The PDK used here is IHP SG13G2 with a modified .lib file: the timing, capacitance and power values were changed, while the .lef, .gds and wire RC files are unchanged. All results below are for the modified .lib, and differ from what the original PDK gives.

`src/rtl/alu_issue_ctrl_if.sv`:
```
// Issue-stage bundle: instruction handshake, register load/debug ports and the alu-facing signals.
interface alu_issue_ctrl_if #(
   parameter int unsigned BUS_WIDTH  = 32,
   parameter int unsigned REG_ADDR_W = 3
);
   logic                  in_valid;
   logic                  in_ready;
   logic [3:0]            in_opcode;
   logic [REG_ADDR_W-1:0] in_rd;
   logic [REG_ADDR_W-1:0] in_rs0;
   logic [REG_ADDR_W-1:0] in_rs1;
   logic                  ld_valid;
   logic [REG_ADDR_W-1:0] ld_addr;
   logic [BUS_WIDTH-1:0]  ld_data;
   logic [REG_ADDR_W-1:0] rd_addr;
   logic [BUS_WIDTH-1:0]  rd_data;
   logic [3:0]            alu_opcode;
   logic [BUS_WIDTH-1:0]  alu_num_0;
   logic [BUS_WIDTH-1:0]  alu_num_1;
   logic [BUS_WIDTH-1:0]  alu_num_out;
   logic                  alu_over;
   logic                  alu_zero;
   logic                  alu_greater;
   logic                  alu_equal;
   logic [3:0]            flags_q;
   logic                  done;

   modport slave (
      input  in_valid, in_opcode, in_rd, in_rs0, in_rs1,
      input  ld_valid, ld_addr, ld_data, rd_addr,
      input  alu_num_out, alu_over, alu_zero, alu_greater, alu_equal,
      output in_ready, rd_data, alu_opcode, alu_num_0, alu_num_1, flags_q, done
   );

   modport master (
      output in_valid, in_opcode, in_rd, in_rs0, in_rs1,
      output ld_valid, ld_addr, ld_data, rd_addr,
      output alu_num_out, alu_over, alu_zero, alu_greater, alu_equal,
      input  in_ready, rd_data, alu_opcode, alu_num_0, alu_num_1, flags_q, done
   );
endinterface

```
`src/rtl/alu_issue_ctrl.sv`:
```
// Issue/writeback stage around an external combinational alu: one instruction in flight,
// IDLE -> EXEC -> WB, with an 8-entry register file (r0 reads zero) and a status register.
module alu_issue_ctrl #(
   parameter int unsigned BUS_WIDTH  = 32,
   parameter int unsigned REG_ADDR_W = 3
) (
   input logic             clk,
   input logic             rst,
   alu_issue_ctrl_if.slave io_bus
);
   localparam int unsigned NumRegs = 2 ** REG_ADDR_W;

   typedef enum logic [1:0] {StIdle, StExec, StWb} state_e;

   state_e                r_state;
   state_e                w_state_next;
   logic [3:0]            r_opcode;
   logic [REG_ADDR_W-1:0] r_rd;
   logic [BUS_WIDTH-1:0]  r_op0;
   logic [BUS_WIDTH-1:0]  r_op1;
   logic [BUS_WIDTH-1:0]  r_result;
   logic [3:0]            r_flag_tmp;
   logic [3:0]            r_flags;
   logic                  r_done;
   logic [BUS_WIDTH-1:0]  r_regs [NumRegs];

   logic                  w_accept;
   logic                  w_op_valid;
   logic                  w_wb_we;
   logic                  w_ld_we;
   logic [BUS_WIDTH-1:0]  w_rs0_data;
   logic [BUS_WIDTH-1:0]  w_rs1_data;

   assign w_rs0_data     = (io_bus.in_rs0 == '0) ? '0 : r_regs[io_bus.in_rs0];
   assign w_rs1_data     = (io_bus.in_rs1 == '0) ? '0 : r_regs[io_bus.in_rs1];
   assign io_bus.rd_data = (io_bus.rd_addr == '0) ? '0 : r_regs[io_bus.rd_addr];
   assign io_bus.flags_q = r_flags;
   assign io_bus.done    = r_done;

   assign w_accept = (r_state == StIdle) && io_bus.in_valid;

   // NUL and undefined opcodes retire without touching registers or flags.
   always_comb begin
      w_op_valid = 1'b0;
      case (r_opcode)
         4'b0001, 4'b0010, 4'b0100, 4'b1000, 4'b0011: w_op_valid = 1'b1;
         default:                                     w_op_valid = 1'b0;
      endcase
   end

   assign w_wb_we = (r_state == StWb) && w_op_valid && (r_rd != '0);
   // Writeback wins over a same-address load on the same edge.
   assign w_ld_we = io_bus.ld_valid && (io_bus.ld_addr != '0) &&
                    !(w_wb_we && (io_bus.ld_addr == r_rd));

   always_comb begin
      w_state_next      = r_state;
      io_bus.in_ready   = 1'b0;
      io_bus.alu_opcode = '0;
      io_bus.alu_num_0  = '0;
      io_bus.alu_num_1  = '0;
      unique case (r_state)
         StIdle: begin
            io_bus.in_ready = 1'b1;
            if (io_bus.in_valid) w_state_next = StExec;
         end
         StExec: begin
            io_bus.alu_opcode = r_opcode;
            io_bus.alu_num_0  = r_op0;
            io_bus.alu_num_1  = r_op1;
            w_state_next      = StWb;
         end
         StWb: begin
            io_bus.alu_opcode = r_opcode;
            io_bus.alu_num_0  = r_op0;
            io_bus.alu_num_1  = r_op1;
            w_state_next      = StIdle;
         end
         default: w_state_next = StIdle;
      endcase
   end

   always_ff @(posedge clk or posedge rst) begin
      if (rst) begin
         r_state    <= StIdle;
         r_opcode   <= '0;
         r_rd       <= '0;
         r_op0      <= '0;
         r_op1      <= '0;
         r_result   <= '0;
         r_flag_tmp <= '0;
         r_flags    <= '0;
         r_done     <= 1'b0;
      end else begin
         r_state <= w_state_next;
         r_done  <= (r_state == StWb);
         if (w_accept) begin
            r_opcode <= io_bus.in_opcode;
            r_rd     <= io_bus.in_rd;
            r_op0    <= w_rs0_data;
            r_op1    <= w_rs1_data;
         end
         if (r_state == StExec) begin
            r_result   <= io_bus.alu_num_out;
            r_flag_tmp <= {io_bus.alu_over, io_bus.alu_zero, io_bus.alu_greater,
                           io_bus.alu_equal};
         end
         if ((r_state == StWb) && w_op_valid) r_flags <= r_flag_tmp;
      end
   end

   always_ff @(posedge clk or posedge rst) begin
      if (rst) begin
         for (int i = 0; i < NumRegs; i++) r_regs[i] <= '0;
      end else begin
         if (w_ld_we) r_regs[io_bus.ld_addr] <= io_bus.ld_data;
         if (w_wb_we) r_regs[r_rd] <= r_result;
      end
   end
endmodule

```
`src/flat_wrapper.sv`:
```
// flat-port wrapper written by rule: the top's interface ports become plain ports
module alu_issue_ctrl_flat 
#(
   parameter int unsigned BUS_WIDTH  = 32,
   parameter int unsigned REG_ADDR_W = 3
)
  (clk, rst, io_bus_in_valid, io_bus_in_opcode, io_bus_in_rd, io_bus_in_rs0, io_bus_in_rs1, io_bus_ld_valid, io_bus_ld_addr, io_bus_ld_data, io_bus_rd_addr, io_bus_alu_num_out, io_bus_alu_over, io_bus_alu_zero, io_bus_alu_greater, io_bus_alu_equal, io_bus_in_ready, io_bus_rd_data, io_bus_alu_opcode, io_bus_alu_num_0, io_bus_alu_num_1, io_bus_flags_q, io_bus_done);
  alu_issue_ctrl_if #(.BUS_WIDTH(BUS_WIDTH), .REG_ADDR_W(REG_ADDR_W)) io_bus_i ();
  input logic clk;
  input logic rst;
  input wire logic [$bits(io_bus_i.in_valid)-1:0] io_bus_in_valid;
  input wire logic [$bits(io_bus_i.in_opcode)-1:0] io_bus_in_opcode;
  input wire logic [$bits(io_bus_i.in_rd)-1:0] io_bus_in_rd;
  input wire logic [$bits(io_bus_i.in_rs0)-1:0] io_bus_in_rs0;
  input wire logic [$bits(io_bus_i.in_rs1)-1:0] io_bus_in_rs1;
  input wire logic [$bits(io_bus_i.ld_valid)-1:0] io_bus_ld_valid;
  input wire logic [$bits(io_bus_i.ld_addr)-1:0] io_bus_ld_addr;
  input wire logic [$bits(io_bus_i.ld_data)-1:0] io_bus_ld_data;
  input wire logic [$bits(io_bus_i.rd_addr)-1:0] io_bus_rd_addr;
  input wire logic [$bits(io_bus_i.alu_num_out)-1:0] io_bus_alu_num_out;
  input wire logic [$bits(io_bus_i.alu_over)-1:0] io_bus_alu_over;
  input wire logic [$bits(io_bus_i.alu_zero)-1:0] io_bus_alu_zero;
  input wire logic [$bits(io_bus_i.alu_greater)-1:0] io_bus_alu_greater;
  input wire logic [$bits(io_bus_i.alu_equal)-1:0] io_bus_alu_equal;
  output wire logic [$bits(io_bus_i.in_ready)-1:0] io_bus_in_ready;
  output wire logic [$bits(io_bus_i.rd_data)-1:0] io_bus_rd_data;
  output wire logic [$bits(io_bus_i.alu_opcode)-1:0] io_bus_alu_opcode;
  output wire logic [$bits(io_bus_i.alu_num_0)-1:0] io_bus_alu_num_0;
  output wire logic [$bits(io_bus_i.alu_num_1)-1:0] io_bus_alu_num_1;
  output wire logic [$bits(io_bus_i.flags_q)-1:0] io_bus_flags_q;
  output wire logic [$bits(io_bus_i.done)-1:0] io_bus_done;
  assign io_bus_i.in_valid = io_bus_in_valid;
  assign io_bus_i.in_opcode = io_bus_in_opcode;
  assign io_bus_i.in_rd = io_bus_in_rd;
  assign io_bus_i.in_rs0 = io_bus_in_rs0;
  assign io_bus_i.in_rs1 = io_bus_in_rs1;
  assign io_bus_i.ld_valid = io_bus_ld_valid;
  assign io_bus_i.ld_addr = io_bus_ld_addr;
  assign io_bus_i.ld_data = io_bus_ld_data;
  assign io_bus_i.rd_addr = io_bus_rd_addr;
  assign io_bus_i.alu_num_out = io_bus_alu_num_out;
  assign io_bus_i.alu_over = io_bus_alu_over;
  assign io_bus_i.alu_zero = io_bus_alu_zero;
  assign io_bus_i.alu_greater = io_bus_alu_greater;
  assign io_bus_i.alu_equal = io_bus_alu_equal;
  assign io_bus_in_ready = io_bus_i.in_ready;
  assign io_bus_rd_data = io_bus_i.rd_data;
  assign io_bus_alu_opcode = io_bus_i.alu_opcode;
  assign io_bus_alu_num_0 = io_bus_i.alu_num_0;
  assign io_bus_alu_num_1 = io_bus_i.alu_num_1;
  assign io_bus_flags_q = io_bus_i.flags_q;
  assign io_bus_done = io_bus_i.done;
  alu_issue_ctrl #(.BUS_WIDTH(BUS_WIDTH), .REG_ADDR_W(REG_ADDR_W)) u_core (.clk(clk), .rst(rst), .io_bus(io_bus_i));
endmodule
```
`config.mk`:
```
export PLATFORM = ihp-sg13g2
export DESIGN_NAME = alu_issue_ctrl_flat
export DESIGN_NICKNAME = d
export VERILOG_FILES = /design/src/rtl/alu_issue_ctrl_if.sv /design/src/rtl/alu_issue_ctrl.sv /design/src/flat_wrapper.sv
export SDC_FILE = /design/constraint.sdc
export NUM_CORES = 1
export LEC_CHECK = 0
export BUFFER_PORTS_ARGS = -buffer_cell sg13g2_buf_2
export CAP_MARGIN = 40
export CORE_ASPECT_RATIO = 2
export CORE_MARGIN = 20
export CORE_UTILIZATION = 61
export DETAILED_ROUTE_END_ITERATION = 6
export LIB_FILES = /design/modified/sg13g2_stdcell_typ_1p20V_25C.lib
export PLACE_DENSITY = 0.93
export SLEW_MARGIN = 20
export SYNTH_ARGS = -nofsm -noshare
export SYNTH_HDL_FRONTEND = slang
export SYNTH_SLANG_ARGS = --single-unit
```
`constraint.sdc`:
```
create_clock -name clk -period 16.27 [get_ports clk]
set_input_delay 2.4405 -clock clk [delete_from_list [all_inputs] [get_ports clk]]
set_output_delay 2.4405 -clock clk [all_outputs]
set_load 0.01 [all_outputs]
```
`ihp-sg13g2_excerpts/config.mk`:
```
# Excerpt of ihp-sg13g2/config.mk
# A value set with ?= is a default, which the design's own settings replace.
export DONT_USE_CELLS += \
sg13g2_lgcp_1 \
sg13g2_sighold \
sg13g2_slgcp_1 \
sg13g2_dfrbp_2
export IO_PLACER_V ?= Metal2
export IO_PLACER_H ?= Metal3
export CORE_MARGIN ?= 17.5
export PLACE_DENSITY ?= 0.65
export MIN_ROUTING_LAYER    ?= Metal2
export MAX_ROUTING_LAYER    ?= Metal5
```
`ihp-sg13g2_excerpts/tech.lef`:
```
# Excerpt of ihp-sg13g2/lef/sg13g2_tech.lef
LAYER Metal1
  TYPE ROUTING ;
  DIRECTION HORIZONTAL ;
  PITCH 0.42 ;
  WIDTH 0.16 ;
END Metal1
LAYER Metal2
  TYPE ROUTING ;
  DIRECTION VERTICAL ;
  PITCH 0.48 ;
  WIDTH 0.20 ;
END Metal2
LAYER Metal3
  TYPE ROUTING ;
  DIRECTION HORIZONTAL ;
  PITCH 0.42 ;
  WIDTH 0.20 ;
END Metal3
LAYER Metal4
  TYPE ROUTING ;
  DIRECTION VERTICAL ;
  PITCH 0.48 ;
  WIDTH 0.20 ;
END Metal4
LAYER Metal5
  TYPE ROUTING ;
  DIRECTION HORIZONTAL ;
  PITCH 0.42 ;
  WIDTH 0.20 ;
END Metal5
# Excerpt of ihp-sg13g2/lef/sg13g2_stdcell.lef
SITE CoreSite
  CLASS CORE ;
  SIZE 0.48 BY 3.78 ;
END CoreSite
```
`ihp-sg13g2_excerpts/setRC.tcl`:
```
# Excerpt of ihp-sg13g2/setRC.tcl
# Resistance in kohm and capacitance in pF, per um of wire. Final timing uses extracted values instead.
set_layer_rc -layer Metal2 -resistance 2.53519E-03 -capacitance 1.69121E-04
set_layer_rc -layer Metal3 -resistance 1.54329E-03 -capacitance 1.82832E-04
set_layer_rc -layer Metal4 -resistance 6.31424E-04 -capacitance 1.66454E-04
set_layer_rc -layer Metal5 -resistance 6.84051E-04 -capacitance 8.57431E-05
set_wire_rc -signal -resistance 2.07259E-03 -capacitance 1.73072E-04
set_wire_rc -clock -resistance 2.48603E-03 -capacitance 1.44812E-04
```
`ihp-sg13g2_excerpts/modified/cells.lib`:
```
/* Modified .lib (not the original IHP SG13G2 values) */
/* Excerpt of the modified library that the flow read. It holds, for a selection of cell families,
   the type with the most total area after synthesis of the first run. It also covers part of the
   worst setup path after synthesis of the first run. Some of that path's arcs have their delay
   table, with only the index points near the path's slews and loads. Of an arc's conditions, only
   those that set its delay on the path are kept. Further tables are examples, with their first few
   index points only. Everything else is left out. */
/* /design/modified/sg13g2_stdcell_typ_1p20V_25C.lib (modified) */
library (sg13g2_stdcell_typ_1p20V_25C) {
  delay_model : table_lookup;
  capacitive_load_unit (1,pf);
  leakage_power_unit : "1pW";
  time_unit : "1ns";
  voltage_unit : "1V";
  nom_voltage : 1.2;
  power_lut_template (POWER_7x7ds1) {
    variable_1 : input_transition_time;
    variable_2 : total_output_net_capacitance;
  }
  lu_table_template (TIMING_DELAY_7x7ds1) {
    variable_1 : input_net_transition;
    variable_2 : total_output_net_capacitance;
  }
  power_lut_template (passive_POWER_7x1ds1) {
    variable_1 : input_transition_time;
  }
  cell (sg13g2_a21oi_1) {
    area : 9.072;
    pin (Y) {
      direction : "output";
      function : "!((A1*A2)+B1)";
      max_capacitance : 0.3;
      timing () {
        related_pin : "B1";
        timing_sense : negative_unate;
        timing_type : combinational;
        when : "(A1 * !A2)";
        cell_fall (TIMING_DELAY_7x7ds1) {
          index_1 ("0.0186, 0.0966, 0.174");
          index_2 ("0.001, 0.0234");
          values ( \
            "0.0267133, 0.0892237", \
            "0.0528582, 0.144628", \
            "0.0667709, 0.186023" \
          );
        }
      }
    }
    pin (A1) {
      direction : "input";
      capacitance : 0.00355643;
    }
    pin (A2) {
      direction : "input";
      capacitance : 0.0035984;
    }
    pin (B1) {
      direction : "input";
      capacitance : 0.00339638;
    }
  }
  cell (sg13g2_a221oi_1) {
    area : 14.5152;
    pin (Y) {
      direction : "output";
      function : "!((A1*A2)+(B1*B2)+C1)";
      max_capacitance : 0.3;
      timing () {
        related_pin : "B1";
        timing_sense : negative_unate;
        timing_type : combinational;
        when : "(A1 * !A2 * B2 * !C1)";
        cell_rise (TIMING_DELAY_7x7ds1) {
          index_1 ("0.0186, 0.0966");
          index_2 ("0.001, 0.0234");
          values ( \
            "0.114523, 0.355478", \
            "0.146526, 0.39114" \
          );
        }
      }
    }
    pin (A1) {
      direction : "input";
      capacitance : 0.00350053;
    }
    pin (A2) {
      direction : "input";
      capacitance : 0.00354291;
    }
    pin (B1) {
      direction : "input";
      capacitance : 0.00345095;
    }
    pin (B2) {
      direction : "input";
      capacitance : 0.0035643;
    }
    pin (C1) {
      direction : "input";
      capacitance : 0.00336996;
    }
  }
  cell (sg13g2_a22oi_1) {
    area : 10.8486;
    cell_leakage_power : 219.407;
    pin (Y) {
      direction : "output";
      function : "!((A1*A2)+(B1*B2))";
      max_capacitance : 0.3;
      internal_power () {
        related_pin : "B2";
        rise_power (POWER_7x7ds1) {
          index_1 ("0.0186, 0.0966");
          index_2 ("0.001, 0.0234, 0.039");
          values ( \
            "0.00273246, 0.00299048, 0.00297803", \
            "0.00245284, 0.00275172, 0.00281551" \
          );
        }
      }
    }
    pin (A1) {
      direction : "input";
      capacitance : 0.00366226;
    }
    pin (A2) {
      direction : "input";
      capacitance : 0.00365291;
    }
    pin (B1) {
      direction : "input";
      capacitance : 0.00358469;
    }
    pin (B2) {
      direction : "input";
      capacitance : 0.00355816;
    }
  }
  cell (sg13g2_and2_1) {
    area : 9.072;
    cell_leakage_power : 180.269;
    pin (X) {
      direction : "output";
      function : "(A*B)";
      max_capacitance : 0.3;
      timing () {
        related_pin : "A";
        timing_sense : positive_unate;
        timing_type : combinational;
        cell_rise (TIMING_DELAY_7x7ds1) {
          index_1 ("0.0186, 0.0966");
          index_2 ("0.001, 0.0234, 0.039");
          values ( \
            "0.0682864, 0.139134, 0.184149", \
            "0.101442, 0.173292, 0.218228" \
          );
        }
      }
    }
    pin (A) {
      direction : "input";
      capacitance : 0.00279682;
    }
    pin (B) {
      direction : "input";
      capacitance : 0.00278973;
    }
  }
  cell (sg13g2_buf_2) {
    area : 9.072;
    pin (X) {
      direction : "output";
      function : "A";
      max_capacitance : 0.6;
      timing () {
        related_pin : "A";
        timing_sense : positive_unate;
        timing_type : combinational;
        cell_rise (TIMING_DELAY_7x7ds1) {
          index_1 ("0.0186, 0.0966, 0.174, 0.3294");
          index_2 ("0.0468, 0.078, 0.1296");
          values ( \
            "0.132512, 0.178465, 0.254014", \
            "0.172959, 0.218862, 0.294358", \
            "0.19995, 0.245924, 0.321513", \
            "0.241203, 0.286427, 0.361577" \
          );
        }
      }
    }
    pin (A) {
      direction : "input";
      capacitance : 0.00322169;
    }
  }
  cell (sg13g2_buf_8) {
    area : 23.5872;
    cell_leakage_power : 1025.18;
    pin (X) {
      direction : "output";
      function : "A";
      max_capacitance : 2.4;
    }
    pin (A) {
      direction : "input";
      capacitance : 0.0105359;
    }
  }
  cell (sg13g2_dfrbpq_1) {
    area : 48.9888;
    cell_leakage_power : 847.457;
    pin (Q) {
      direction : "output";
      function : "IQ";
      max_capacitance : 0.3;
      timing () {
        related_pin : "CLK";
        timing_sense : non_unate;
        timing_type : rising_edge;
        cell_rise (TIMING_DELAY_7x7ds1) {
          index_1 ("0.0186, 0.0966");
          index_2 ("0.001, 0.0234, 0.039");
          values ( \
            "0.165691, 0.234849, 0.280764", \
            "0.205516, 0.275284, 0.321322" \
          );
        }
      }
    }
    pin (CLK) {
      direction : "input";
      capacitance : 0.00382216;
      internal_power () {
        rise_power (passive_POWER_7x1ds1) {
          index_1 ("0.0186, 0.0966, 0.174");
          values ( \
            "0.0129248, 0.0124728, 0.0125037" \
          );
        }
      }
    }
    pin (D) {
      direction : "input";
      capacitance : 0.00195908;
    }
    pin (RESET_B) {
      direction : "input";
      capacitance : 0.00701959;
    }
    ff (IQ,IQN) {
      clear : "RESET_B'";
      clocked_on : "CLK";
      next_state : "D";
    }
  }
  cell (sg13g2_inv_1) {
    area : 5.4432;
    cell_leakage_power : 91.3546;
    pin (Y) {
      direction : "output";
      function : "!(A)";
      max_capacitance : 0.3;
      timing () {
        related_pin : "A";
        timing_sense : negative_unate;
        timing_type : combinational;
        cell_rise (TIMING_DELAY_7x7ds1) {
          index_1 ("0.0186, 0.0966, 0.174");
          index_2 ("0.001, 0.0234, 0.039");
          values ( \
            "0.0246776, 0.101876, 0.153764", \
            "0.0478001, 0.152855, 0.20681", \
            "0.0593512, 0.193236, 0.253484" \
          );
        }
      }
    }
    pin (A) {
      direction : "input";
      capacitance : 0.00381371;
    }
  }
  cell (sg13g2_mux2_1) {
    area : 18.144;
    pin (X) {
      direction : "output";
      function : "(!S*A0)+(S*A1)";
      max_capacitance : 0.3;
      timing () {
        related_pin : "S";
        timing_sense : negative_unate;
        timing_type : combinational;
        when : "(A0 * !A1)";
        cell_fall (TIMING_DELAY_7x7ds1) {
          index_1 ("0.174, 0.3294");
          index_2 ("0.001, 0.0234, 0.039");
          values ( \
            "0.222256, 0.298026, 0.339884", \
            "0.257349, 0.333227, 0.37497" \
          );
        }
      }
    }
    pin (A0) {
      direction : "input";
      capacitance : 0.00289177;
    }
    pin (A1) {
      direction : "input";
      capacitance : 0.00299999;
    }
    pin (S) {
      direction : "input";
      capacitance : 0.00525232;
    }
  }
  cell (sg13g2_mux4_1) {
    area : 38.1024;
    cell_leakage_power : 613.767;
    pin (X) {
      direction : "output";
      function : "(A0*(!S0*!S1))+(A1*(S0*!S1))+(A2*(!S0*S1))+(A3*(S0*S1))";
      max_capacitance : 0.3;
      internal_power () {
        related_pin : "S1";
        rise_power (POWER_7x7ds1) {
          index_1 ("0.0186, 0.0966, 0.174");
          index_2 ("0.001, 0.0234, 0.039");
          values ( \
            "0.0123445, 0.0128412, 0.0129171", \
            "0.0128316, 0.0134332, 0.0134727", \
            "0.013283, 0.013738, 0.0138575" \
          );
        }
      }
    }
    pin (A0) {
      direction : "input";
      capacitance : 0.0028937;
    }
    pin (A1) {
      direction : "input";
      capacitance : 0.00287013;
    }
    pin (A2) {
      direction : "input";
      capacitance : 0.00289229;
    }
    pin (A3) {
      direction : "input";
      capacitance : 0.00295652;
    }
    pin (S0) {
      direction : "input";
      capacitance : 0.00857873;
    }
    pin (S1) {
      direction : "input";
      capacitance : 0.00521877;
    }
  }
  cell (sg13g2_nand2_1) {
    area : 7.2576;
    cell_leakage_power : 103.994;
    pin (Y) {
      direction : "output";
      function : "!(A*B)";
      max_capacitance : 0.3;
      timing () {
        related_pin : "A";
        timing_sense : negative_unate;
        timing_type : combinational;
        cell_rise (TIMING_DELAY_7x7ds1) {
          index_1 ("0.0186, 0.0966");
          index_2 ("0.001, 0.0234");
          values ( \
            "0.0215821, 0.0825173", \
            "0.0415203, 0.123037" \
          );
        }
      }
    }
    pin (A) {
      direction : "input";
      capacitance : 0.00372285;
    }
    pin (B) {
      direction : "input";
      capacitance : 0.00384177;
    }
  }
  cell (sg13g2_nor2_1) {
    area : 7.2576;
    cell_leakage_power : 77.9481;
    pin (Y) {
      direction : "output";
      function : "!(A+B)";
      max_capacitance : 0.3;
      timing () {
        related_pin : "A";
        timing_sense : negative_unate;
        timing_type : combinational;
        cell_rise (TIMING_DELAY_7x7ds1) {
          index_1 ("0.0186, 0.0966");
          index_2 ("0.001, 0.0234");
          values ( \
            "0.0327194, 0.134875", \
            "0.0511763, 0.159151" \
          );
        }
      }
    }
    pin (A) {
      direction : "input";
      capacitance : 0.0040137;
    }
    pin (B) {
      direction : "input";
      capacitance : 0.00385316;
    }
  }
  cell (sg13g2_o21ai_1) {
    area : 9.072;
    cell_leakage_power : 203.89;
    pin (Y) {
      direction : "output";
      function : "!((A1+A2)*B1)";
      max_capacitance : 0.3;
      timing () {
        related_pin : "A1";
        timing_sense : negative_unate;
        timing_type : combinational;
        cell_rise (TIMING_DELAY_7x7ds1) {
          index_1 ("0.0186, 0.0966, 0.174");
          index_2 ("0.001, 0.0234, 0.039");
          values ( \
            "0.0507995, 0.169957, 0.251548", \
            "0.0724647, 0.194584, 0.276391", \
            "0.0865518, 0.215661, 0.297767" \
          );
        }
      }
    }
    pin (A1) {
      direction : "input";
      capacitance : 0.00394471;
    }
    pin (A2) {
      direction : "input";
      capacitance : 0.0039085;
    }
    pin (B1) {
      direction : "input";
      capacitance : 0.00375527;
    }
  }
  cell (sg13g2_or2_1) {
    area : 9.072;
    cell_leakage_power : 126.385;
    pin (X) {
      direction : "output";
      function : "(A+B)";
      max_capacitance : 0.3;
      timing () {
        related_pin : "A";
        timing_sense : positive_unate;
        timing_type : combinational;
        cell_rise (TIMING_DELAY_7x7ds1) {
          index_1 ("0.0186, 0.0966, 0.174");
          index_2 ("0.001, 0.0234");
          values ( \
            "0.0586214, 0.127235", \
            "0.0972716, 0.166429", \
            "0.122197, 0.192259" \
          );
        }
      }
    }
    pin (A) {
      direction : "input";
      capacitance : 0.00264156;
    }
    pin (B) {
      direction : "input";
      capacitance : 0.00245792;
    }
  }
  cell (sg13g2_xor2_1) {
    area : 14.5152;
    cell_leakage_power : 212.54;
    pin (X) {
      direction : "output";
      function : "(A^B)";
      max_capacitance : 0.3;
      timing () {
        related_pin : "A";
        timing_sense : non_unate;
        timing_type : combinational;
        cell_rise (TIMING_DELAY_7x7ds1) {
          index_1 ("0.0186, 0.0966, 0.174");
          index_2 ("0.001, 0.0234, 0.039");
          values ( \
            "0.0416956, 0.135374, 0.199533", \
            "0.0620111, 0.158875, 0.223243", \
            "0.0744435, 0.178657, 0.243565" \
          );
        }
      }
    }
    pin (A) {
      direction : "input";
      capacitance : 0.0075263;
    }
    pin (B) {
      direction : "input";
      capacitance : 0.00672765;
    }
  }
}
```
Results with the modified .lib:
# Word-level counts from Yosys, hierarchy flattened
# Cells that the tools add are included.
# Widths: inputs -> output; s select.
# word_totals
regBits	370
latch_bits	0
ramBits	0
mem_bits_ro	0
input_bits	91
output_inout_bits	106
n_memories	0
# op_classes
add_sub_neg	0
mul	0
n_div	0
n_lt_le_gt_ge	7
eq_ne	9
shifts	0
n_mux	27
bitwise	5
n_reduce_logical	17
# op_table
cell	n
$bwmux 256	2
$mux 256	2
$mux 32	13
$bmux 32 s3	3
$demux 32 s3	2
$ge 4x4->1 const B	5
$not 3->4	5
$logic_not 3->1	3
$eq 4x2->1 const B	2
$logic_and 1x1->1	8
$lt 4x1->1 const B	2
$reduce_bool 3->1	2
$reduce_or 5->1	1
$eq 4x1->1 const B	1
$eq 4x3->1 const B	1
$eq 4x4->1 const B	1
$mux 4	1
$pmux 2 s2	1
$eq 3x3->1	1
$eq 2x1->1 const B	1
$eq 2x2->1 const B	1
$logic_not 2->1	1
$mux 1	2
$mux 2	1
other kinds (3)	3

# Depth between registers and ports, before layout
# Gate-level depths: netlist of the first run.
# depth
depth_word	11
depth_mapped	10
ltp_nobuf	5

# Worst setup path before layout of the first run
# OpenSTA, ideal clock, no wires.
# synth_path
path_kind	input port to output port
startpoint	input io_bus_rd_addr[0]
endpoint	output io_bus_rd_data[0]
arrival_time_ns	3.302
slack_ns	10.527
path_stages	5
path_buffers	2
path_cell_list	buf_2 > buf_2 > mux2_1 > a221oi_1 > a21oi_1
# synth_via
elab_chain_len	5
elab_cells_between_ends	6
# synth_rtl
element	line_no	text
start: declaration	flat_wrapper.sv:19	input wire logic [$bits(io_bus_i.rd_addr)-1:0] io_bus_rd_addr;
$not 3->4 (implied by the code)	alu_issue_ctrl.sv:36	assign io_bus.rd_data = (io_bus.rd_addr == '0) ? '0 : r_regs[io_bus.rd_addr];
$bmux 32 s3	alu_issue_ctrl.sv:36	
$mux 32 (implied by the code) (2 in series)	alu_issue_ctrl.sv:36	
$mux 32 *	alu_issue_ctrl.sv:36	
end: declaration	flat_wrapper.sv:26	output wire logic [$bits(io_bus_i.rd_data)-1:0] io_bus_rd_data;
# Every way passes the cells marked *; elsewhere a longest branch is shown, timed or not. The select of a mux whose other input is x is not followed.

# Final worst setup path of the first run
# layout_path
startpoint	input io_bus_rd_addr[0]
endpoint	output io_bus_rd_data[10]
# The elaborated chain is that of the path after synthesis.

# The excerpt's cells in the synthesized netlist of the first run
# synth_cells_by_type
lib_cell	n	total_area_um2
dfrbpq_1	338	16558.2
mux4_1	96	3657.8
a22oi_1	289	3135.2
o21ai_1	321	2912.1
mux2_1	112	2032.1
nor2_1	259	1879.7
a21oi_1	159	1442.4
buf_8	48	1132.2
nand2_1	135	979.8
and2_1	68	616.9
buf_2	61	553.4
a221oi_1	31	450.0
inv_1	66	359.3
xor2_1	4	58.1
or2_1	5	45.4
other types (18)	426	5815.2
all cells	2418	41627.7

# Worst setup path after synthesis of the first run, arc by arc
# OpenSTA, ideal clock, no wires.
# synth_launch
path_kind	input port to output port
input_arrival_ns	2.4405
# synth_path_arcs
lib_cell	arc	edges	input_slew_ns	load_cap_pF	arc_delay_ns
buf_2	A -> X	rise -> rise	0.0000	0.0606	0.1431
buf_2	A -> X	rise -> rise	0.1384	0.0776	0.2329
mux2_1	S -> X	rise -> fall	0.1751	0.0035	0.2308
a221oi_1	B1 -> Y	fall -> rise	0.0428	0.0035	0.1512
a21oi_1	B1 -> Y	rise -> fall	0.1391	0.0100	0.1034
# synth_path_end
arrival_time_ns	3.3020
required_time_ns	13.8295
slack_ns	10.5275

Results with the modified .lib:
==> run summary, run 1 <==
Core area - 0.06758 mm2
Fillers - 2,979
Register area - 0.01656 mm2
Metal4 Usage GRT - 0.04286
Launch point of the worst path - io_bus_rd_addr[0]
Fin. Hold Viols - 0
N_diodes - 0
Outcome - complete, no violations
Tap Cells - 0
WHS Path Cells - 2
CTS Buf Count - 52
Area Growth Syn to Fin - 7.639%
GR Util Metal2 - 0.4327
Initial antenna violation count - 0
Die area - 0.09203 mm2
Hold Buf Count CTS - 0
Vias in the first global route - 21,330
Via-to-Cell Ratio - 8.516
Setup Fix Bufs, Post-CTS - 0
Unique masters post-synth - 33
Non-filler cells, final - 2,801
Root Buffer - buf_16
Place WS - 9.408 ns
Post-synth net total - 2,509
Sequential fraction of the synthesis area - 0.3978
Via Count - 23,850
Residual DRC count - 0
1st-iter DRT viols - 3,104
First-pass DRT Iterations - 5
Pins Over Slew Limit - 0
Slew @ Worst Pin - 0.6406 ns
Crit start category - input pin
F_max - 142.8 MHz
GRT Total Usage - 0.1602
Leak Pwr - 2.643 uW
Share of layout cells above drive strength 1 - 0.1517
FP Rows - 97
Slack of the critical path - 9.267 ns
Crit path time final - 7.003 ns
Remaining global-route overflow - 0
Gpl congestion - 0.5774
Crit-path max FO - 8
Post-Route WL - 114.6 mm
Synth Instances - 2,418
Worst clock skew - 0.009973 ns
Worst reg2reg path endpoint - u_core.r_regs[106]
Post-synthesis register bit count - 338
Setup violations, final - 0
Setup TNS Final - 0 ns
Setup crit end kind - output pin
Power Total - 4085 uW
Worst Path Required - 13.83 ns
Starting Density - 0.6161
HP Class - reg2reg
Final period utilization - 0.4304
Worst flop-to-flop path startpoint - u_core.r_state[0]
DP Cell Count - 2,743
Largest net degree at the start of global routing - 9
Hold slack final - 0.2886 ns
Clk Latency, worst-skew pair - 0.32 ns
I/O pin cnt - 197
Max-fanout violation count - 0
Clock Path Buffers - 3
Multi-input logic area - 0.02051 mm2
Post-DRT Antenna Nets - 0
Total of max-cap violations - 0
Worst path arrival time - 4.56 ns
Die Span X - 224.7 um
Detail Placement HPWL - 83.82 mm
Post-Syn Area - 0.04164 mm2
Setup CP Type - in2out
Grt peak-use layer - Metal2
Worst reg2reg path depth - 11
RSZ-0062 raised after global routing - no
Global-route wire length before repair - 169.4 mm
Synthesized area per cell - 17.22 um2
Synth warn - 1
Crit path to - io_bus_rd_data[10]
Wirelength per Cell - 40.92 um
Peak supply drop - 1.557 mV
Die H - 409.5 um
# port buffers - 196
Grt Metal3 use - 0.1975
R2R setup slack - 13.38 ns
Pwr dens - 91.15 mW/mm2
Slew HR - 0.7445
H-tree depth - 3
Final nets - 2,888
CTS tree - built
Clk sinks - 338
Cts repair resizes - 0
Worst-path clk slew - 0.03 ns
-- worst max-delay path, cell delays in order --
cell	delay (ns)
buf_2	0.13
buf_1	0.34
buf_1	0.33
buf_1	0.29
buf_1	0.33
mux2_1	0.26
a221oi_1	0.19
a21oi_1	0.10
buf_2	0.13
-- final cells by class --
| type | instances | share of cell area |
|---|---|---|
| Inverter | 67 | 0.008258 |
| Sequential cell | 338 | 0.3694 |
| Clock buffer | 58 | 0.05870 |
| Timing Repair Buffer | 605 | 0.1059 |
| Multi-Input combinational cell | 1733 | 0.4577 |
-- through the flow --
step,area [um2],util
floorplan,41640,-
global placement,42190,0.6242
detailed placement,42190,0.6242
CTS,44820,0.6632
global route,44820,0.6632
finish,44820,0.6632
-- per-layer routing --
layer,routed length [um],up-vias
Metal5,703,-
Metal4,21980,107
Metal3,41580,2838
Metal2,50340,10930
Metal1,-,9975
-- sequential cells by signal, summed over array words and instances (netlist names) --
name / flops
u_core.r_op1: 32
u_core.r_rd: 3
u_core.r_state: 2
u_core.r_regs: 224
u_core.r_result: 32
u_core.r_flag_tmp: 4
u_core.r_op0: 32
u_core.r_opcode: 4
u_core.io_bus.flags_q: 4
u_core.io_bus.done: 1
-- cells in the final DEF, fill, tap and decap left out, types with 33 or more instances in the layout --
cell type,count
buf_16,58
buf_2,196
a22oi_1,289
a21oi_1,159
a21oi_2,160
nor2_1,259
nor3_1,33
and2_1,68
o21ai_1,321
nand2_1,135
dfrbpq_1,338
buf_1,409
inv_1,66
nand2b_1,37
mux4_1,96
mux2_1,112
-- worst min path at each step --
stage,end,startpoint
after floorplan,u_core.r_op0[0],u_core.r_op0[0]
after global placement,u_core.r_op0[16],u_core.r_op0[16]
after detailed placement,u_core.r_op0[26],u_core.r_op0[26]
after CTS,u_core.r_op0[26],u_core.r_op0[26]
after global routing,u_core.r_op0[30],u_core.r_op0[30]
final,u_core.r_op0[0],u_core.r_op0[0]
-- cell usage after synthesis (all sizes together) --
library cell | instances | area share
a21oi | 319 | 0.090
a221oi | 31 | 0.011
a22oi | 289 | 0.075
and2 | 68 | 0.015
and3 | 1 | 0.00031
and4 | 2 | 0.00070
buf | 280 | 0.10
dfrbpq | 338 | 0.40
inv | 67 | 0.0089
mux2 | 113 | 0.049
mux4 | 96 | 0.088
nand2 | 135 | 0.024
nand2b | 37 | 0.0081
nand3 | 3 | 0.00065
nand3b | 1 | 0.00031
nand4 | 1 | 0.00026
nor2 | 260 | 0.045
nor2b | 7 | 0.0016
nor3 | 33 | 0.0072
nor4 | 6 | 0.0031
o21ai | 321 | 0.070
or2 | 5 | 0.0011
xnor2 | 1 | 0.00035
xor2 | 4 | 0.0014
-- power by group --
group | internal [uW] | switching, uW
combinational | 433 | 396
sequential | 1790 | 218
clock | 928 | 320
-- logic make-up (layout without fill, tap and decap cells) --
logic type	after synthesis	after routing	synth area share
compound gates	960	960	0.2465
simple gates	559	559	0.1071
buf+inv	347	730	0.1097
flops	338	338	0.3978
mux	209	209	0.1372
xor+xnor	5	5	0.001743
(Power assumes the default switching activity.)
==> inputs of run 2 (changes only) <==
- ABC_AREA: not set -> 1
- clock period: 16.27 -> 6.7 ns (I/O delays scaled with it)
Results with the modified .lib:
==> run summary, run 2 <==
Outcome - complete, no violations
Crit start category - input pin
GRT Total Usage - 0.1710 (+0.01073)
Clk Latency, worst-skew pair - 0.32 ns (about the same)
Vias in the first global route - 22,830 (+7.0%)
Wirelength per Cell - 34.27 um (-16%)
Cell family with most CP delay - buffers and inverters
Synth warn - 1 (unchanged)
Worst-path clk slew - 0.03 ns (about the same)
Tap Cells - 0 (unchanged)
RSZ-0062 raised after global routing - no
Worst Path Required - 5.69 ns (-8.14 ns)
Unique masters post-synth - 28 (-15%)
Commonest non-fill, non-tap cell in the layout - nand2_1
Area leader, netlist - dfrbpq_1
Multi-input logic area - 0.01989 mm2 (-3.0%)
Metal4 Usage GRT - 0.04654 (+0.003678)
Post-synthesis register bit count - 338 (unchanged)
Final period utilization - 0.5812
Crit-path cells - buf_2 -> buf_1 -> inv_2 -> nor2_1 -> buf_1 -> buf_1 -> a221oi_1 -> a22oi_1 -> buf_2
Setup TNS Final - 0 ns (unchanged)
Most used cell along the critical path - buf_1
Clock Path Buffers - 3 (unchanged)
Crit path time final - 3.894 ns
Peak supply drop - 4.198 mV (+170%)
CTS tree - built
Worst path arrival time - 2.89 ns (-1.67 ns)
Core Util, Final - 0.6857 (+0.02254)
Clock share of power - 0.323 (+0.017)
Top cells by area, synth - dfrbpq_1 (41%), o21ai_1 (11%), nand2_1 (10%), nor2b_1 (7.3%), a21oi_1 (6.0%)
H-tree depth - 3 (unchanged)
Sequential fraction of the synthesis area - 0.4112 (+0.01345)
HP Class - reg2reg
Area Growth Syn to Fin - 10.95%
Gpl congestion - 0.6189 (+7.2%)
Post-synth net total - 3,216 (+28%)
Die area - 0.08941 mm2 (-2.8%)
Setup Fix Bufs, Post-CTS - 0 (unchanged)
Pwr dens - 209.3 mW/mm2 (+130%)
# port buffers - 196 (unchanged)
Slew @ Worst Pin - 0.5724 ns (-0.06822 ns)
N_diodes - 0 (unchanged)
Die H - 403.4 um (-1.5%)
FP Rows - 95 (-2.1%)
Commonest cells post-synth - nand2_1 (576), o21ai_1 (486), dfrbpq_1 (338)
Largest net degree at the start of global routing - 9 (unchanged)
Yosys top cell area share - 0.4112 (+0.01345)
Via-to-Cell Ratio - 7.320 (-14%)
Post-Syn Area - 0.04027 mm2 (-3.3%)
Post-DRT Antenna Nets - 0 (unchanged)
Largest register FFs - 224 (unchanged)
Remaining global-route overflow - 0 (unchanged)
Cts repair resizes - 0 (unchanged)
Fillers - 3,018 (+1.3%)
Pins Over Slew Limit - 0 (unchanged)
Slew HR - 0.7717 (+0.02721)
Synthesized area per cell - 12.89 um2 (-25%)
Max-fanout violation count - 0 (unchanged)
Share of layout cells above drive strength 1 - 0.09628 (-0.05545)
Leak Pwr - 2.354 uW (-11%)
1st-iter DRT viols - 3,338 (+7.5%)
Slack of the critical path - 2.806 ns (-6.461 ns)
Cell Int Power - 7157 uW (+130%)
Top reg by flops - u_core.r_regs
Setup crit end kind - output pin
Final nets - 3,556 (+23%)
Core area - 0.06516 mm2 (-3.6%)
Total of max-cap violations - 0 (unchanged)
Synth Instances - 3,125 (+29%)
Count leader, synth - nand2_1
Place WS - 2.942 ns (-6.465 ns)
Setup CP Type - in2out
Max stage delay on crit path - 0.30 ns (-0.04 ns)
I/O pin cnt - 197 (unchanged)
Global-route wire length before repair - 174.1 mm (+2.8%)
Grt Metal3 use - 0.2386 (+0.04109)
Clk sinks - 338 (unchanged)
Post-Route WL - 118.9 mm (+3.7%)
Slowest-stage cell, CP - nor2_1
First-pass DRT Iterations - 5 (unchanged)
Root Buffer - buf_16
Grt peak-use layer - Metal2
Hold Buf Count CTS - 0 (unchanged)
Register area - 0.01656 mm2 (unchanged)
Sequential share of power - 0.502 (+0.011)
Most frequent cells in the layout - nand2_1 (576), o21ai_1 (486), buf_1 (364), dfrbpq_1 (338), nor2b_1 (325)
Sw Pwr - 2193 uW (+130%)
GR Util Metal2 - 0.4193 (-0.01342)
Critical path buffers and inverters - 6 (unchanged)
Comb power frac - 0.175 (-0.028)
CTS Buf Count - 52 (unchanged)
Setup violations, final - 0 (unchanged)
Hold slack final - 0.2959 ns (+0.007335 ns)
Top FF cell, synth - dfrbpq_1
Power Total - 9352 uW (+130%)
Worst clock skew - 0.01273 ns (+0.002759 ns)
F_max - 256.8 MHz
Detail Placement HPWL - 88.91 mm (+6.1%)
Fin. Hold Viols - 0 (unchanged)
Crit-path max FO - 8 (unchanged)
Via Count - 25,390 (+6.5%)
Die Span X - 221.7 um (-1.4%)
Initial antenna violation count - 0 (unchanged)
Residual DRC count - 0 (unchanged)
Switch share - 0.2345 (+0.006000)
Starting Density - 0.6180 (+0.001904)
[run 2: changes by cell type in the layout (fill, tap and decap cells not counted), moves of 107 or more]
cell     before  now
a21oi_1     159  266
a21oi_2     160    0
a22oi_1     289   24
inv_1        66  207
nand2_1     135  576
nor2b_1       6  325
o21ai_1     321  486
[run 2: logic make-up after synthesis]
family	Yosys count	share of synthesized area
compound gates	848	0.1992
xor+xnor	3	0.001081
buf+inv	486	0.09472
flops	338	0.4112
mux	6	0.002704
simple gates	1444	0.2911
[run 2: power groups by stage]
| stage | clock, uW | sequential (uW) | combinational (uW) |
|---|---|---|---|
| finish | 3020 | 4690 | 1640 |
| global route | 3070 | 4730 | 1750 |
| detailed placement | 0 | 4680 | 1570 |
| floorplan | 0 | 4540 | 1190 |
| CTS | 3010 | 4670 | 1600 |
| global placement | 0 | 4650 | 1500 |
[run 2: final timing paths]
path	to	slack, ns	depth (start not counted)	start
worst max-delay path	io_bus_rd_data[8]	2.81	9	io_bus_rd_addr[0]
worst min-delay path	u_core.r_op0[14]	0.30	2	u_core.r_op0[14]
worst max register to register	u_core.r_regs[183]	4.20	13	u_core.r_state[1]
worst min register to register	u_core.r_op0[14]	0.30	2	u_core.r_op0[14]
max in group asynchronous	u_core.r_regs[10]	3.81	8	rst
min in group asynchronous	u_core.r_opcode[1]	1.05	2	rst
[run 2: area by class of cell]
| class | count | area share |
|---|---|---|
| Inverter | 212 | 0.02628 |
| Clock buffer | 58 | 0.05889 |
| Multi-Input combinational cell | 2301 | 0.4453 |
| Sequential cell | 338 | 0.3706 |
| Timing Repair Buffer | 560 | 0.09893 |
[run 2: layer usage]
| layer | vias to the layer above | wire length [um] |
|---|---|---|
| Metal5 | - | 1198 |
| Metal4 | 181 | 22610 |
| Metal3 | 2900 | 46600 |
| Metal2 | 11250 | 48460 |
| Metal1 | 11060 | - |
[run 2: worst min-delay path, cell delays in order, from the launching register on]
cell,delay (ns)
dfrbpq_1,0.19
nand2_1,0.04
o21ai_1,0.03
[run 2: per-stage QoR]
| stage | cell area, um2 | cells |
|---|---|---|
| after floorplan | 40270 | 3125 |
| after global placement | 42050 | 3411 |
| after detailed placement | 42050 | 3411 |
| after CTS | 44680 | 3469 |
| after global routing | 44680 | 3469 |
| final | 44680 | 3469 |
==> inputs of run 3 (changes only) <==
- clock period: 6.7 -> 3.8 ns (I/O delays scaled with it)
Results with the modified .lib:
==> run summary, run 3 (same netlist as run 2, synthesis figures left out) <==
RSZ-0062 raised after global routing - no
Pins Over Slew Limit - 0 (unchanged)
Worst Path Required - 3.23 ns (-2.46 ns)
GRT Total Usage - 0.1690 (-0.001957)
Max stage delay on crit path - 0.25 ns (-0.05 ns)
Largest net degree at the start of global routing - 9 (unchanged)
Most frequent cells in the layout - nand2_1 (576), o21ai_1 (486), buf_1 (355), dfrbpq_1 (338), nor2b_1 (325)
WHS Path Cells - 2 (unchanged)
Clk Latency, worst-skew pair - 0.32 ns (about the same)
Slowest-stage cell, CP - buf_1
N_diodes - 0 (unchanged)
Remaining global-route overflow - 0 (unchanged)
Clock Path Buffers - 3 (unchanged)
HP Start - u_core.r_op0[17]
Initial antenna violation count - 0 (unchanged)
Crit start category - input pin
Area Growth Syn to Fin - 10.96% (about the same)
R2R setup slack - 1.51 ns (-2.69 ns)
Gpl congestion - 0.6798 (+9.8%)
F_max - 345.6 MHz
Cell Int Power - 12,620 uW (+76%)
Vias in the first global route - 22,660 (-0.75%)
Crit-path cells - buf_2 -> buf_1 -> buf_1 -> buf_1 -> buf_1 -> buf_1 -> o21ai_1 -> a21oi_1 -> nor2_1 -> a22oi_1 -> buf_2
Non-filler cells, final - 3,466 (-0.086%)
Worst path arrival time - 2.32 ns (-0.57 ns)
I/O pin cnt - 197 (unchanged)
Sequential share of power - 0.502 (about the same)
Post-Route WL - 117.8 mm (-0.92%)
Cts repair resizes - 0 (unchanged)
Wirelength per Cell - 33.98 um (-0.84%)
Global-route wire length before repair - 172.7 mm (-0.82%)
Cell family with most CP delay - buffers and inverters
HP Class - reg2reg
Die area - 0.08941 mm2 (unchanged)
Hold Buf Count CTS - 0 (unchanged)
Share of layout cells above drive strength 1 - 0.09810 (+0.001814)
Via-to-Cell Ratio - 7.275 (-0.62%)
Routed wl Metal4 - 22.06 mm (-2.4%)
Comb power frac - 0.175 (about the same)
Sw Pwr - 3855 uW (+76%)
Total of max-cap violations - 0 (unchanged)
# port buffers - 196 (unchanged)
DP Area - 0.04205 mm2 (about the same)
Top reg by flops - u_core.r_regs
Slew HR - 0.7700 (-0.001754)
First-pass DRT Iterations - 5 (unchanged)
Slew @ Worst Pin - 0.5768 ns (+0.004398 ns)
Worst-path clk slew - 0.03 ns (about the same)
Setup TNS Final - 0 ns (unchanged)
Clk sinks - 338 (unchanged)
Wire length on Metal2 - 48.05 mm (-0.86%)
Max-fanout violation count - 0 (unchanged)
Residual DRC count - 0 (unchanged)
Hold Path Sink - u_core.r_op0[17]
Most used cell along the critical path - buf_1
H-tree depth - 3 (unchanged)
FP Rows - 95 (unchanged)
1st-iter DRT viols - 3,076 (-7.8%)
Crit-path max FO - 8 (unchanged)
Worst clock skew - 0.008563 ns (-0.004169 ns)
Critical path buffers and inverters - 7 (+1)
Peak supply drop - 21.75 mV (+420%)
Launch point of the worst path - io_bus_rd_addr[2]
DP Cell Count - 3,408 (-0.088%)
Post-DRT Antenna Nets - 0 (unchanged)
Switch share - 0.2340 (-0.0005169)
Setup Fix Bufs, Post-CTS - 0 (unchanged)
Clock share of power - 0.323 (about the same)
Setup crit end kind - output pin
Pwr dens - 368.8 mW/mm2 (+76%)
Starting Density - 0.6180 (unchanged)
Commonest non-fill, non-tap cell in the layout - nand2_1
Via Count - 25,220 (-0.70%)
Setup CP Type - in2out
Crit path time final - 2.894 ns
CTS Buf Count - 52 (unchanged)
Leak Pwr - 2.355 uW (about the same)
Metal3 WL post-DR - 46.70 mm (+0.21%)
Die Span X - 221.7 um (unchanged)
Worst reg2reg path endpoint - u_core.r_regs[34]
Fin. Hold Viols - 0 (unchanged)
Root Buffer - buf_16
Worst flop-to-flop path startpoint - u_core.r_state[1]
Final period utilization - 0.7615
CTS tree - built
Final nets - 3,553 (-0.084%)
Setup violations, final - 0 (unchanged)
Largest register FFs - 224 (unchanged)
Detail Placement HPWL - 88.82 mm (about the same)
Final Cell Area - 0.04468 mm2 (about the same)
Tap Cells - 0 (unchanged)
Worst reg2reg path depth - 11 (-2)
Outcome - complete, no violations
Core area - 0.06516 mm2 (unchanged)
Highest routed layer - Metal5
Die H - 403.4 um (unchanged)
run 3: cell count changes in the layout (fill, tap and decap cells not counted), sizes merged:
| cell | change |
|---|---|
| buf | -3 |
run 3: metrics by stage:
step	worst slack, ns	total power (uW)	utilization	hold WS (ns)
after floorplan	0.5870	10050	-	0.2760
after global placement	1.058	10870	0.6454	0.2863
after detailed placement	1.016	11030	0.6454	0.2885
after CTS	1.004	16340	0.6858	0.2984
after global routing	0.8403	16830	0.6858	0.3111
final	0.9061	16480	0.6858	0.2961
run 3: worst max-delay path by stage:
stage                              end  cells after the start  slack (ns)
detailed placement  io_bus_rd_data[22]                     11        1.02
global placement     io_bus_rd_data[8]                      9        1.06
finish              io_bus_rd_data[22]                     11        0.91
CTS                 io_bus_rd_data[22]                     11        1.00
global route        io_bus_rd_data[22]                     11        0.84
floorplan           u_core.io_bus.done                      1        0.59
run 3: power groups by stage:
stage | sequential, uW | combinational [uW] | clock (uW)
5_1_grt | 8330 | 3100 | 5400
3_5_place_dp | 8250 | 2770 | 0
4_1_cts | 8230 | 2830 | 5290
6_report | 8270 | 2890 | 5320
2_1_floorplan | 7950 | 2100 | 0
3_3_place_gp | 8210 | 2660 | 0
run 3: tightest hold or removal path, cell delays in order, from the launching register on:
cell and delay [ns]:
dfrbpq_1 0.19, nand2_1 0.04, o21ai_1 0.03
run 3: layout make-up:
class / instances / area, um2
fill: 3002 / 20470
inverter: 212 / 1178
multi-input combinational: 2301 / 19890
timing repair buffer: 557 / 4420
clock buffer: 58 / 2631
sequential: 338 / 16560
run 3: routing by layer:
metal,vias up,track usage
Metal1,11080,-
Metal2,11160,0.4114
Metal3,2798,0.2348
Metal4,181,0.05009
Metal5,-,0.0009827
